$ cat src/rtl/mips_multi_pkg.sv
// mips_multi_pkg: state encoding, opcode/funct values and control select codes for mips_multi_ctrl
package mips_multi_pkg;
  typedef enum logic [3:0] {
    FETCH   = 4'd0,
    DECODE  = 4'd1,
    MEMADR  = 4'd2,
    MEMRD   = 4'd3,
    MEMWB   = 4'd4,
    MEMWR   = 4'd5,
    RTYPEEX = 4'd6,
    RTYPEWB = 4'd7,
    IMMEX   = 4'd8,
    IMMWB   = 4'd9,
    BEQEX   = 4'd10,
    BNEEX   = 4'd11,
    JEX     = 4'd12,
    JALEX   = 4'd13,
    ILLEGAL = 4'd14
  } state_t;
  localparam logic [5:0] OP_LW    = 6'b100011;
  localparam logic [5:0] OP_SW    = 6'b101011;
  localparam logic [5:0] OP_RTYPE = 6'b000000;
  localparam logic [5:0] OP_BEQ   = 6'b000100;
  localparam logic [5:0] OP_BNE   = 6'b000101;
  localparam logic [5:0] OP_ADDI  = 6'b001000;
  localparam logic [5:0] OP_ANDI  = 6'b001100;
  localparam logic [5:0] OP_ORI   = 6'b001101;
  localparam logic [5:0] OP_SLTI  = 6'b001010;
  localparam logic [5:0] OP_J     = 6'b000010;
  localparam logic [5:0] OP_JAL   = 6'b000011;
  localparam logic [5:0] FN_ADD = 6'b100000;
  localparam logic [5:0] FN_SUB = 6'b100010;
  localparam logic [5:0] FN_AND = 6'b100100;
  localparam logic [5:0] FN_OR  = 6'b100101;
  localparam logic [5:0] FN_SLT = 6'b101010;
  localparam logic [2:0] ALU_ADD = 3'b010;
  localparam logic [2:0] ALU_SUB = 3'b110;
  localparam logic [2:0] ALU_AND = 3'b000;
  localparam logic [2:0] ALU_OR  = 3'b001;
  localparam logic [2:0] ALU_SLT = 3'b111;
  localparam logic [1:0] AOP_ADD = 2'd0;
  localparam logic [1:0] AOP_SUB = 2'd1;
  localparam logic [1:0] AOP_FN  = 2'd2;
  localparam logic [1:0] AOP_IMM = 2'd3;
  localparam logic [1:0] DST_RT = 2'd0;
  localparam logic [1:0] DST_RD = 2'd1;
  localparam logic [1:0] DST_RA = 2'd2;
  localparam logic [1:0] WB_ALU = 2'd0;
  localparam logic [1:0] WB_MEM = 2'd1;
  localparam logic [1:0] WB_PC  = 2'd2;
  localparam logic [1:0] SRCB_B   = 2'd0;
  localparam logic [1:0] SRCB_4   = 2'd1;
  localparam logic [1:0] SRCB_IMM = 2'd2;
  localparam logic [1:0] SRCB_BR  = 2'd3;
  localparam logic [1:0] PC_ALU  = 2'd0;
  localparam logic [1:0] PC_OUT  = 2'd1;
  localparam logic [1:0] PC_JUMP = 2'd2;
  localparam logic [1:0] PC_EXC  = 2'd3;
endpackage

$ cat src/rtl/mips_alu_dec.sv
// mips_alu_dec: maps aluop/op/funct to alucontrol and flags which R-type functs are implemented
module mips_alu_dec
  import mips_multi_pkg::*;
(
  input  logic [1:0] aluop,
  input  logic [5:0] op,
  input  logic [5:0] funct,
  output logic [2:0] alucontrol,
  output logic       funct_ok
);
  logic [2:0] fn_ctl, imm_ctl;
  always_comb begin
    fn_ctl = funct == FN_SUB ? ALU_SUB : funct == FN_AND ? ALU_AND :
             funct == FN_OR ? ALU_OR : funct == FN_SLT ? ALU_SLT : ALU_ADD;
    imm_ctl = op == OP_ANDI ? ALU_AND : op == OP_ORI ? ALU_OR : op == OP_SLTI ? ALU_SLT : ALU_ADD;
    funct_ok = funct == FN_ADD || funct == FN_SUB || funct == FN_AND || funct == FN_OR || funct == FN_SLT;
    alucontrol = aluop == AOP_SUB ? ALU_SUB : aluop == AOP_FN ? fn_ctl : aluop == AOP_IMM ? imm_ctl : ALU_ADD;
  end
endmodule

$ cat src/rtl/mips_multi_ctrl.sv
// mips_multi_ctrl: multicycle MIPS control FSM with memory handshake and retire counter; define MIPS_EXC_EN to trap illegal instructions
module mips_multi_ctrl
  import mips_multi_pkg::*;
#(
  parameter int          CNT_W      = 32,
  parameter bit          SYNC_MEM   = 1'b0,
  parameter logic [31:0] EXC_VECTOR = 32'h0000_0180
) (
  input  logic             clk,
  input  logic             reset,
  input  logic [5:0]       op,
  input  logic [5:0]       funct,
  input  logic             zero,
  input  logic             mem_ready,
  output logic             memreq,
  output logic             memwrite,
  output logic             pcen,
  output logic             irwrite,
  output logic             regwrite,
  output logic             alusrca,
  output logic             iord,
  output logic             extsel,
  output logic [1:0]       regdst,
  output logic [1:0]       memtoreg,
  output logic [1:0]       alusrcb,
  output logic [1:0]       pcsrc,
  output logic [2:0]       alucontrol,
  output logic             retired,
  output logic [CNT_W-1:0] instr_count,
  output logic             exc
);
  state_t state, next;
  logic [1:0] aluop;
  logic ready, funct_ok;
  assign ready = mem_ready | SYNC_MEM;
  // The vector itself is muxed in by the datapath; only its alignment matters here.
  if (EXC_VECTOR[1:0] != 2'b00) begin : g_vec_check
    $error("EXC_VECTOR must be word aligned");
  end
  mips_alu_dec u_alu_dec (
    .aluop(aluop),
    .op(op),
    .funct(funct),
    .alucontrol(alucontrol),
    .funct_ok(funct_ok)
  );
  always_ff @(posedge clk or posedge reset) begin
    if (reset) begin
      state <= FETCH;
      instr_count <= '0;
    end else begin
      state <= next;
      if (retired) instr_count <= instr_count + CNT_W'(1);
    end
  end
  always_comb begin
    next = state;
    memreq = 1'b0;
    memwrite = 1'b0;
    pcen = 1'b0;
    irwrite = 1'b0;
    regwrite = 1'b0;
    alusrca = 1'b0;
    iord = 1'b0;
    extsel = 1'b0;
    regdst = DST_RT;
    memtoreg = WB_ALU;
    alusrcb = SRCB_B;
    pcsrc = PC_ALU;
    aluop = AOP_ADD;
    retired = 1'b0;
    exc = 1'b0;
    case (state)
      FETCH: begin
        memreq = 1'b1;
        alusrcb = SRCB_4;
        irwrite = ready;
        pcen = ready;
        next = ready ? DECODE : FETCH;
      end
      DECODE: begin
        alusrcb = SRCB_BR;
        next = (op == OP_LW || op == OP_SW) ? MEMADR :
               op == OP_RTYPE ? (funct_ok ? RTYPEEX : ILLEGAL) :
               op == OP_BEQ ? BEQEX : op == OP_BNE ? BNEEX :
               (op == OP_ADDI || op == OP_ANDI || op == OP_ORI || op == OP_SLTI) ? IMMEX :
               op == OP_J ? JEX : op == OP_JAL ? JALEX : ILLEGAL;
      end
      MEMADR: begin
        alusrca = 1'b1;
        alusrcb = SRCB_IMM;
        next = op == OP_LW ? MEMRD : MEMWR;
      end
      MEMRD: begin
        memreq = 1'b1;
        iord = 1'b1;
        next = ready ? MEMWB : MEMRD;
      end
      MEMWB: begin
        regwrite = 1'b1;
        memtoreg = WB_MEM;
        retired = 1'b1;
        next = FETCH;
      end
      MEMWR: begin
        memreq = 1'b1;
        memwrite = 1'b1;
        iord = 1'b1;
        retired = ready;
        next = ready ? FETCH : MEMWR;
      end
      RTYPEEX: begin
        alusrca = 1'b1;
        aluop = AOP_FN;
        next = RTYPEWB;
      end
      RTYPEWB: begin
        regdst = DST_RD;
        regwrite = 1'b1;
        retired = 1'b1;
        next = FETCH;
      end
      IMMEX: begin
        alusrca = 1'b1;
        alusrcb = SRCB_IMM;
        extsel = op == OP_ANDI || op == OP_ORI;
        aluop = AOP_IMM;
        next = IMMWB;
      end
      IMMWB: begin
        regwrite = 1'b1;
        retired = 1'b1;
        next = FETCH;
      end
      BEQEX, BNEEX: begin
        alusrca = 1'b1;
        aluop = AOP_SUB;
        pcsrc = PC_OUT;
        pcen = state == BEQEX ? zero : !zero;
        retired = 1'b1;
        next = FETCH;
      end
      JEX: begin
        pcsrc = PC_JUMP;
        pcen = 1'b1;
        retired = 1'b1;
        next = FETCH;
      end
      JALEX: begin
        // PC already holds PC+4 here, which is the link value written to $31.
        pcsrc = PC_JUMP;
        pcen = 1'b1;
        regwrite = 1'b1;
        regdst = DST_RA;
        memtoreg = WB_PC;
        retired = 1'b1;
        next = FETCH;
      end
      default: begin
`ifdef MIPS_EXC_EN
        pcsrc = PC_EXC;
        pcen = 1'b1;
        exc = 1'b1;
`else
        retired = 1'b1;
`endif
        next = FETCH;
      end
    endcase
  end
endmodule
$ cat config.mk
export PLATFORM = asap7
export DESIGN_NAME = mips_multi_ctrl
export DESIGN_NICKNAME = d
export VERILOG_FILES = /design/src/rtl/mips_multi_pkg.sv /design/src/rtl/mips_alu_dec.sv /design/src/rtl/mips_multi_ctrl.sv
export SDC_FILE = /design/constraint.sdc
export NUM_CORES = 1
export LEC_CHECK = 0
export ABC_AREA = 1
export BUFFER_PORTS_ARGS = -buffer_cell BUFx2_ASAP7_75t_R
export CAP_MARGIN = 20
export CORE_MARGIN = 1.5
export CORE_UTILIZATION = 45
export CORNER = WC
export CTS_CLUSTER_SIZE = 10
export DETAILED_ROUTE_END_ITERATION = 16
export GPL_TIMING_DRIVEN = 0
export HOLD_SLACK_MARGIN = 12.0
export PLACE_DENSITY = 0.69
export SLEW_MARGIN = 20
export SYNTH_ARGS = -nofsm -noshare
export SYNTH_HDL_FRONTEND = slang
export SYNTH_SLANG_ARGS = --single-unit
$ cat constraint.sdc
# times in ps, capacitances in fF
create_clock -name clk -period 1180 [get_ports clk]
set_clock_uncertainty 5 [all_clocks]
set_input_delay 177 -clock clk [delete_from_list [all_inputs] [get_ports clk]]
set_output_delay 177 -clock clk [all_outputs]
set_load 5 [all_outputs]
==> impl_metrics.env, run 1 <==
export IMPL_syn_cell_area_um2=44.13
export IMPL_fillers=535
export IMPL_final_cells=524
export IMPL_routedWlPerCell_um=1.588
export IMPL_grt_pass1_wl_um=1377
export IMPL_clockBufferDepth=2
export IMPL_setup_violations=0
export IMPL_crit_path_frequent_cell="INVx1"
export IMPL_cp_start_kind="flop"
export IMPL_synth_xor_area_share=0.06277
export IMPL_std_cell_rows=36
export IMPL_min_period_ps=672.2
export IMPL_multi_input_area_um2=26.04
export IMPL_pin_count=69
export IMPL_tightest_slew_ps=149.3
export IMPL_synth_comb_area_leader="simple AND/OR/NAND/NOR gates"
export IMPL_ys_top_cells_by_count="54 x INVx1, 45 x NOR2x1, 36 x DFFASRHQNx1"
export IMPL_grt_pass1_vias=2993
export IMPL_seqCellArea_um2=13.65
export IMPL_crit_chain="NAND2x2 > INVx1 > AND2x2 > AND3x1 > NAND2x1 > INVx1 > AOI21x1 > BUFx2"
export IMPL_leakagePower_nw=595.3
export IMPL_yosys_warnings=1
export IMPL_synthTopCellsByArea="DFFASRHQNx1 31%, NOR2x1 8.9%, NAND2x1 6.5%"
export IMPL_dieArea_um2=166.5
export IMPL_slew_violations=0
export IMPL_synthAdderAreaFrac=0
export IMPL_initial_utilization=0.4595
export IMPL_cp_slowest_cell="DFFASRHQNx1"
export IMPL_cts_root_buffer="BUFx2"
export IMPL_synth_simple_gate_area_frac=0.3865
export IMPL_yosysMostFrequentCell="INVx1"
export IMPL_drv_cap=0
export IMPL_routed_wl_um=832
export IMPL_synth_top_flop_cell="DFFASRHQNx1"
export IMPL_dieHeight_um=12.90
export IMPL_crit_required_ps=998
export IMPL_synth_distinct_cells=36
export IMPL_cts_htree_levels=2
export IMPL_tns_ps=0
export IMPL_ant_nets=0
export IMPL_vias_per_cell=5.786
export IMPL_slew_headroom=0.5334
export IMPL_cts_setup_buffers=0
export IMPL_p_per_area_nw_per_um2=2503
export IMPL_cts_hold_buf=0
export IMPL_gp_congestion=0.5179
export IMPL_crit_type="flop to output pin"
export IMPL_utilization=0.5586
export IMPL_cts_made_buffers=5
export IMPL_first_pass_iters=3
export IMPL_cts_tree="done"
export IMPL_worstPathMaxFanout=6
export IMPL_async_reset_ff_frac=1.000
export IMPL_cp_num_buf_inv=3
export IMPL_dpl_cell_count=516
export IMPL_critPathTopFamily="flip-flops"
export IMPL_clk_pin_slew_ps=52
export IMPL_ir_worst_vdd_uv=859.8
export IMPL_die_x_um=12.90
export IMPL_post_route_period_util=0.5697
export IMPL_antennaDiodeCount=0
export IMPL_track_usage=0.06227
export IMPL_synth_seq_cells=36
export IMPL_finalHoldViolations=0
export IMPL_core_um2=96.05
export IMPL_syn_area_per_cell_um2=0.1294
export IMPL_vias=3032
export IMPL_rsz0062_at_grt="no"
export IMPL_clock_sinks=36
export IMPL_hold_class="flop to flop"
export IMPL_final_nets=467
export IMPL_endpoint_kind="output pin"
export IMPL_clkLatencyLatePin_ps=78
export IMPL_status="completed"
export IMPL_fmax_mhz=1488
export IMPL_area_delta_synth_final_pct=21.57
export IMPL_cp_slowest_stage_delay_ps=156
export IMPL_overflow=0
export IMPL_dp_hpwl_um=707.7
export IMPL_arrival_ps=490
export IMPL_drc=0
export IMPL_port_buffers=66
export IMPL_p_total_w=0.0001343
export IMPL_drive_above_1_share=0.3540
export IMPL_synth_top_area_frac=0.3092
export IMPL_synth_compound_area_frac=0.1407
export IMPL_synthCells=341
export IMPL_first_iter_violations=39
export IMPL_yosysTopAreaCell="DFFASRHQNx1"
export IMPL_cts_repair_resized=0
export IMPL_grt_max_degree=17
export IMPL_synth_seq_area_share=0.3092
-- state kept, by name (all words and copies together) (netlist names) --
register / cells
state: 4
instr_count: 32
-- per-stage QoR --
step / area [µm²] / hold slack (ps) / worst slack (ps)
after floorplan: 45.66 / 83.18 / 604.7
after global placement: 52.58 / 86.54 / 570.0
after detailed placement: 52.94 / 88.81 / 570.2
after CTS: 53.65 / 87.51 / 502.8
after global routing: 53.65 / 89.19 / 486.7
final: 53.65 / 86.74 / 507.8
-- cells by family (layout without fill, tap and decap cells) --
family                 count (synthesis)  after routing
buffers and inverters                 73            149
AND/OR/NAND/NOR                      159            159
flip-flops                            36             36
other                                  2             37
AO/OA/AOI/OAI                         54             54
XOR/XNOR                              17             17
-- worst reg2reg max path, stage delays in order (launching register included) --
cell	delay, ps
DFFASRHQNx1	154
NAND2x2	38
NOR2x2	29
NAND2x2	29
NAND3x2	67
NOR3x1	62
AND2x2	49
NOR2x2	16
-- cell type report --
cell class	count	area share
buffer	10	0.02554
clock buffer	7	0.01196
clock inverter	1	0.001359
inverter	63	0.05598
multi-input combinational	230	0.4853
sequential	36	0.2543
tap	72	0.03913
tie	37	0.03016
timing repair buffer	68	0.09620
-- power breakdown --
| part | leakage [nW] | switching [W] | internal (W) |
|---|---|---|---|
| Clock | 11.0 | 0.00000921 | 0.00000709 |
| Sequential | 78.6 | 0.00000506 | 0.0000268 |
| Combinational | 506 | 0.0000528 | 0.0000327 |
| Total | 595 | 0.0000671 | 0.0000666 |
-- placed cells by master (no fill, tap or decap) --
master       instances
XNOR2x2              1
BUFx6f               4
AO21x1              12
INVx1               53
BUFx2               76
TIELOx1              1
NAND2x1             33
AO211x2              1
AND2x2              13
NAND3x1              7
INVx2                6
NOR2x2              12
NAND2x2              9
DFFASRHQNx1         36
AND4x1               4
XOR2x1               3
OA211x2              2
BUFx12f              2
AOI21x1             16
OR3x1                5
INVx3                4
NOR3x1               7
AND3x1              15
AO221x1              3
AOI211x1             1
NAND3x2              4
TIEHIx1             36
OR2x2                3
OR4x1                2
INVx6                1
NOR2x1              45
OA21x2               6
XOR2x2              13
OAI21x1             12
BUFx4f               1
BUFx10               2
AOI221x1             1
-- path summary, 6_finish.rpt --
kind	start	endpoint	slack, ps	cells past startpoint
worst min register to register	instr_count[18]	instr_count[18]	87	1
worst max register to register	state[0]	instr_count[28]	708	7
min in group asynchronous	reset	instr_count[3]	95	2
worst min-delay path	instr_count[18]	instr_count[18]	87	1
max in group asynchronous	reset	instr_count[19]	985	3
worst max-delay path	state[0]	alucontrol[1]	508	8
-- routing by layer --
layer / vias up / GRT usage / wire length (µm)
M1: 1237 / - / -
M2: 1628 / 0.1315 / 317
M3: 127 / 0.1316 / 419
M4: 40 / 0.02442 / 67
M5: 0 / 0.01502 / 27
M6: 0 / 0 / 0
M7: - / 0 / 0
No activity file was read; power rests on OpenSTA's default activity.
==> inputs of run 2 (changes only) <==
Settings changed: ABC_AREA 1 to 0, PLACE_DENSITY 0.69 to 0.71.
Clock period 1180 ps to 630 ps, I/O delays scaled along.
==> run 2 against run 1 <==
  * Synthesized area is 24% lower
  * Core utilization rose by 3.8 points
  * Cell area is 20% lower
  * Die area down 19%
  * First-iteration DRC count increased by 64%
  * Sequential power grew 120%
  * Non-clock buffer count rose by 8
  * Worst setup slack got worse by 480 ps
  * Sequential share of layout area grew 6.4 points
  * Count of clock-buffer cells in the layout stayed put
  * Global-route usage barely moved
  * Critical endpoint unchanged
  * Highest routed layer unchanged
==> impl_metrics.env, run 2 <==
export IMPL_crit_chain="BUFx2 > AND2x2 > AND5x1 > AND3x1 > BUFx2 > AOI21x1 > BUFx2"
export IMPL_cts_tree="done"
export IMPL_grt_pass1_wl_um=1125
export IMPL_p_per_area_nw_per_um2=5771
export IMPL_ys_top_cells_by_count="49 x INVx1, 36 x DFFASRHQNx1, 22 x XNOR2x2"
export IMPL_switchingPower_w=0.0001102
export IMPL_clkPwrFrac=0.120
export IMPL_leakagePower_nw=493.6
export IMPL_drv_cap=0
export IMPL_synth_distinct_cells=28
export IMPL_largest_register_ffs=32
export IMPL_slew_headroom=0.6977
export IMPL_grt_max_degree=14
export IMPL_regToRegEndpoint="instr_count[30]"
export IMPL_core_um2=71.86
export IMPL_slew_violations=0
export IMPL_setup_violations=0
export IMPL_pwr_share_seq=0.288
export IMPL_antennaDiodeCount=0
export IMPL_final_cells=431
export IMPL_crit_path_frequent_cell="BUFx2"
export IMPL_yosysTopAreaCell="DFFASRHQNx1"
export IMPL_cts_root_buffer="BUFx2"
export IMPL_initial_utilization=0.4678
export IMPL_min_period_ps=603.4
export IMPL_tightest_slew_ps=96.74
export IMPL_pwr_share_comb=0.592
export IMPL_cp_slowest_cell="DFFASRHQNx1"
export IMPL_cp_slowest_stage_delay_ps=118
export IMPL_final_common_cell="BUFx2"
export IMPL_netSwitchingFraction=0.4457
export IMPL_clockBufferDepth=2
export IMPL_first_pass_iters=2
export IMPL_clkLatencyLatePin_ps=78
export IMPL_yosys_warnings=1
export IMPL_status="completed"
export IMPL_finalHoldViolations=0
export IMPL_async_reset_ff_frac=1.000
export IMPL_clk_pin_slew_ps=52
export IMPL_port_buffers=67
export IMPL_biggestRegsByFlops="instr_count x32, state x4"
export IMPL_cts_hold_buf=0
export IMPL_drc=0
export IMPL_vias=2550
export IMPL_crit_type="flop to output pin"
export IMPL_yosysMostFrequentCell="INVx1"
export IMPL_layout_common_cells="89 x BUFx2, 48 x INVx1, 36 x DFFASRHQNx1, 36 x TIEHIx1, 22 x XNOR2x2"
export IMPL_syn_cell_area_um2=33.62
export IMPL_cts_htree_levels=2
export IMPL_crit_required_ps=531
export IMPL_syn_area_per_cell_um2=0.1308
export IMPL_fmax_mhz=1657
export IMPL_cts_setup_buffers=0
export IMPL_fillers=442
export IMPL_overflow=0
export IMPL_area_delta_synth_final_pct=27.45
export IMPL_first_iter_violations=64
export IMPL_hold_class="primary input to asynchronous set/reset pin"
export IMPL_top_register="instr_count"
export IMPL_tns_ps=0
export IMPL_dp_hpwl_um=557.1
export IMPL_routed_wl_um=677
export IMPL_dp_slack_ps=68.44
export IMPL_grt_pass1_vias=2390
export IMPL_final_nets=384
export IMPL_routedWlPerCell_um=1.571
export IMPL_post_route_period_util=0.9577
export IMPL_synth_top_area_frac=0.4059
export IMPL_cts_made_buffers=5
export IMPL_internal_power_w=0.0001366
export IMPL_drive_above_1_share=0.3930
export IMPL_rsz0062_at_grt="no"
export IMPL_setup_ws_ps=26.64
export IMPL_synthTopCellsByArea="DFFASRHQNx1 41%, XNOR2x2 10%, INVx1 6.4%"
export IMPL_synth_seq_area_share=0.4059
export IMPL_cts_repair_resized=0
export IMPL_dieHeight_um=11.64
export IMPL_clock_sinks=36
export IMPL_std_cell_rows=31
export IMPL_m3_wirelength_um=330
export IMPL_synth_seq_cells=36
export IMPL_p_total_w=0.0002473
export IMPL_rrSetupSlack_ps=59
export IMPL_ant_nets=0
export IMPL_arrival_ps=504
export IMPL_dpl_cell_count=423
export IMPL_dr_wl_m4_um=67
export IMPL_cp_start_kind="flop"
export IMPL_gp_congestion=0.5399
export IMPL_die_x_um=11.64
export IMPL_track_usage=0.06227
export IMPL_ir_worst_vdd_uv=1768
export IMPL_pin_count=69
export IMPL_endpoint_kind="output pin"
export IMPL_synthCells=257
export IMPL_worstPathMaxFanout=10
export IMPL_dieArea_um2=135.6
export IMPL_wl_m2_um=239
export IMPL_vias_per_cell=5.916
export IMPL_synth_top_flop_cell="DFFASRHQNx1"
export IMPL_reg2regPathDepth=7
export IMPL_fin_hold_ws_ps=19.11
export IMPL_r2r_start="instr_count[10]"
[run 2: cell types whose count changed after synthesis, sizes merged, moves of 6 or more]
cell | previous run | this run
AO32 | 0 | 6
XNOR2 | 1 | 25
NAND3 | 11 | 0
NOR2 | 57 | 6
INV | 63 | 49
OR3 | 5 | 19
OR4 | 2 | 10
AOI21 | 16 | 1
XOR2 | 16 | 2
NOR3 | 7 | 0
BUF | 10 | 17
NAND2 | 42 | 8
[run 2: area by class of cell]
| class | instances | area [µm²] | area share |
|---|---|---|---|
| inverter | 49 | 2.158 | 0.05036 |
| multi-input combinational | 153 | 16.43 | 0.3835 |
| timing repair buffer | 69 | 5.176 | 0.1208 |
| sequential | 36 | 13.65 | 0.3185 |
| tap | 62 | 1.808 | 0.04219 |
| clock inverter | 1 | 0.08748 | 0.002042 |
| tie | 37 | 1.618 | 0.03777 |
| buffer | 17 | 1.312 | 0.03062 |
| clock buffer | 7 | 0.6124 | 0.01429 |
[run 2: power by group through the flow]
stage / clock, W / combinational (W) / sequential, W
floorplan: 0 / 0.000115 / 0.0000711
global placement: 0 / 0.000146 / 0.0000726
detailed placement: 0 / 0.000147 / 0.0000726
global route: 0.0000318 / 0.000153 / 0.0000723
finish: 0.0000298 / 0.000146 / 0.0000712
CTS: 0.0000304 / 0.000147 / 0.0000712
[run 2: worst max-delay path, delay by kind of cell, from the launching register on]
kind,cells,cell delay (ps)
flip-flops,1,118
AND/OR/NAND/NOR,3,154
buffers and inverters,3,138
AO/OA/AOI/OAI,1,14
[run 2: cell families (layout without fill, tap and decap cells)]
logic type             after synthesis  after routing  share of synthesized area
other                                2             37                   0.002602
flip-flops                          36             36                     0.4059
AND/OR/NAND/NOR                     85             85                     0.2298
buffers and inverters               66            143                     0.1028
XOR/XNOR                            27             27                     0.1301
AO/OA/AOI/OAI                       41             41                     0.1288
[run 2: metal layers]
layer / vias to the layer above / part of all wire / global-route usage
M3: 132 / 0.49 / 0.1217
M6: 0 / 0 / 0
M4: 45 / 0.099 / 0.02645
M5: 0 / 0.058 / 0.02638
M7: - / 0 / 0
M1: 1014 / - / -
M2: 1359 / 0.35 / 0.1307
[run 2: worst max-delay path by stage]
stage	start	end	slack, ps	cells past startpoint
floorplan	instr_count[10]	instr_count[30]	87	7
global placement	instr_count[10]	instr_count[31]	71	7
detailed placement	instr_count[10]	instr_count[31]	68	7
CTS	state[1]	alucontrol[1]	25	7
global route	state[1]	alucontrol[1]	8	7
finish	state[1]	alucontrol[1]	27	7
[run 2: metrics by stage]
step                utilization  area (µm²)
floorplan                     -       35.15
global placement         0.5823       41.84
detailed placement       0.5865       42.15
CTS                      0.5963       42.85
global route             0.5963       42.85
finish                   0.5963       42.85
==> inputs of run 3 (changes only) <==
Settings changed: ABC_AREA 0 to 1, PLACE_DENSITY 0.71 to 0.69.
==> run 3 against run 2 <==
  * Final cell count up 22%
  * Count of clock-buffer cells in the layout unchanged
  * Non-clock buffer count shrank 7
  * Critical endpoint unchanged
  * Clock power is 3% higher
  * Core utilization fell by 3.7 points
  * Worst setup slack better by 14 ps
  * Register-to-register slack better by 98 ps
  * Combinational power up 10%
==> impl_metrics.env, run 3 (same netlist as run 1, synthesis figures left out) <==
export IMPL_status="completed"
export IMPL_crit_type="flop to output pin"
export IMPL_dieArea_um2=166.5
export IMPL_dieHeight_um=12.90
export IMPL_clk_pin_slew_ps=54
export IMPL_slew_headroom=0.5311
export IMPL_clockBufferDepth=2
export IMPL_tightest_slew_ps=150.0
export IMPL_grt_pass1_vias=2998
export IMPL_vias_per_cell=5.758
export IMPL_overflow=0
export IMPL_r2r_start="state[0]"
export IMPL_clkLatencyLatePin_ps=78
export IMPL_finalHoldViolations=0
export IMPL_clkPwrFrac=0.122
export IMPL_cts_htree_levels=2
export IMPL_layout_common_cells="77 x BUFx2, 53 x INVx1, 45 x NOR2x1"
export IMPL_drc=0
export IMPL_final_common_cell="BUFx2"
export IMPL_hold_class="primary input to asynchronous set/reset pin"
export IMPL_area_delta_synth_final_pct=21.74
export IMPL_cts_made_buffers=5
export IMPL_setup_violations=0
export IMPL_vias=3023
export IMPL_dp_hpwl_um=707.7
export IMPL_netSwitchingFraction=0.5001
export IMPL_largest_register_ffs=32
export IMPL_setup_ws_ps=40.50
export IMPL_cp_slowest_cell="DFFASRHQNx1"
export IMPL_wl_m2_um=316
export IMPL_grt_max_degree=17
export IMPL_cts_root_buffer="BUFx2"
export IMPL_endpoint_kind="output pin"
export IMPL_post_route_period_util=0.9357
export IMPL_routedWlPerCell_um=1.589
export IMPL_clock_sinks=36
export IMPL_gp_congestion=0.5179
export IMPL_crit_path_frequent_cell="INVx1"
export IMPL_crit_required_ps=531
export IMPL_initial_utilization=0.4595
export IMPL_min_period_ps=589.5
export IMPL_track_usage=0.06232
export IMPL_fillers=536
export IMPL_pwr_share_comb=0.640
export IMPL_grt_pass1_wl_um=1378
export IMPL_pin_count=69
export IMPL_die_x_um=12.90
export IMPL_cp_num_buf_inv=3
export IMPL_internal_power_w=0.0001248
export IMPL_cp_slowest_stage_delay_ps=156
export IMPL_routed_wl_um=834
export IMPL_final_nets=468
export IMPL_rsz0062_at_grt="no"
export IMPL_core_um2=96.05
export IMPL_first_pass_iters=3
export IMPL_biggestRegsByFlops="instr_count x32, state x4"
export IMPL_ir_worst_vdd_uv=1606
export IMPL_cts_setup_buffers=0
export IMPL_tns_ps=0
export IMPL_worstPathMaxFanout=6
export IMPL_switchingPower_w=0.0001255
export IMPL_highest_layer="M5"
export IMPL_port_buffers=66
export IMPL_drive_above_1_share=0.3554
export IMPL_dp_slack_ps=131.0
export IMPL_cts_repair_resized=0
export IMPL_p_per_area_nw_per_um2=4671
export IMPL_drv_cap=0
export IMPL_fmax_mhz=1696
export IMPL_critPathTopFamily="flip-flops"
export IMPL_antennaDiodeCount=0
export IMPL_cts_tree="done"
export IMPL_regToRegEndpoint="instr_count[28]"
export IMPL_slew_violations=0
export IMPL_leakagePower_nw=596.3
export IMPL_crit_chain="NAND2x2 > INVx1 > AND2x2 > AND3x1 > NAND2x1 > INVx1 > AOI21x1 > BUFx2"
export IMPL_top_register="instr_count"
export IMPL_dr_wl_m4_um=69
export IMPL_first_iter_violations=42
export IMPL_arrival_ps=490
export IMPL_std_cell_rows=36
export IMPL_cp_start_kind="flop"
export IMPL_m3_wirelength_um=420
export IMPL_rrSetupSlack_ps=157
export IMPL_reg2regPathDepth=7
export IMPL_ant_nets=0
export IMPL_pwr_share_seq=0.238
run 3: cell types whose count changed in the layout (fill, tap and decap cells not counted), moves of 7 or more:
cell / before / now
AOI21x1: 1 / 16
NOR2x2: 0 / 12
BUFx2: 89 / 77
NAND3x1: 0 / 7
XNOR2x2: 22 / 1
OR3x1: 19 / 5
NAND2x2: 0 / 9
NAND2x1: 8 / 33
NOR2x1: 6 / 45
NOR3x1: 0 / 7
XOR2x2: 2 / 13
run 3: area by class of cell:
type / count / area [µm²] / share of cell area
clock buffers: 7 / 0.6415 / 0.01194
multi-input cells: 230 / 26.04 / 0.4847
flip-flops and latches: 36 / 13.65 / 0.2540
clock inverters: 1 / 0.07290 / 0.001357
well taps: 72 / 2.100 / 0.03908
tie cells: 37 / 1.618 / 0.03012
repair buffers: 69 / 5.234 / 0.09742
plain buffers: 10 / 1.371 / 0.02551
inverters: 63 / 3.003 / 0.05590
run 3: repair_timing:
action	CTS	global route
endpoints found under the setup margin	0	0
hold endpoints to repair	2	0
hold buffers	1	0
run 3: metrics by stage:
step | hold slack [ps] | cells | utilization | area [µm²] | power (W)
2_1_floorplan | 83.18 | 376 | - | 45.66 | 0.0001928
3_3_place_gp | 86.54 | 514 | 0.5474 | 52.58 | 0.0002223
3_5_place_dp | 88.81 | 516 | 0.5512 | 52.94 | 0.0002230
4_1_cts | 36.60 | 525 | 0.5594 | 53.73 | 0.0002537
5_1_grt | 33.85 | 525 | 0.5594 | 53.73 | 0.0002612
6_report | 39.70 | 525 | 0.5594 | 53.73 | 0.0002509
run 3: how the worst max path moves through the flow:
stage                     cells after the start             to  startpoint  slack [ps]
final                                         8  alucontrol[1]    state[0]          40
after global routing                          8  alucontrol[1]    state[0]          19
after CTS                                     8  alucontrol[1]    state[0]          35
after detailed placement                      8  alucontrol[1]    state[0]         131
after global placement                        8  alucontrol[1]    state[0]         133
after floorplan                               7  alucontrol[1]    state[0]         140
run 3: per-layer routing:
layer | track usage | vias to the layer above
M2 | 0.1317 | 1616
M5 | 0.01502 | 0
M3 | 0.1320 | 130
M1 | - | 1239
M4 | 0.02394 | 38
M6 | 0 | 0
M7 | 0 | -
run 3: worst min-delay path, stage by stage:
cell,delay [ps]
BUFx2,23
BUFx2,28
INVx2,29
run 3: power groups by stage:
stage                      Clock, W  Combinational [W]  Sequential, W
after floorplan                   0           0.000133      0.0000602
after global placement            0           0.000161      0.0000611
after detailed placement          0           0.000162      0.0000611
after CTS                 0.0000313           0.000163      0.0000599
after global routing      0.0000324           0.000168      0.0000604
final                     0.0000306           0.000161      0.0000597
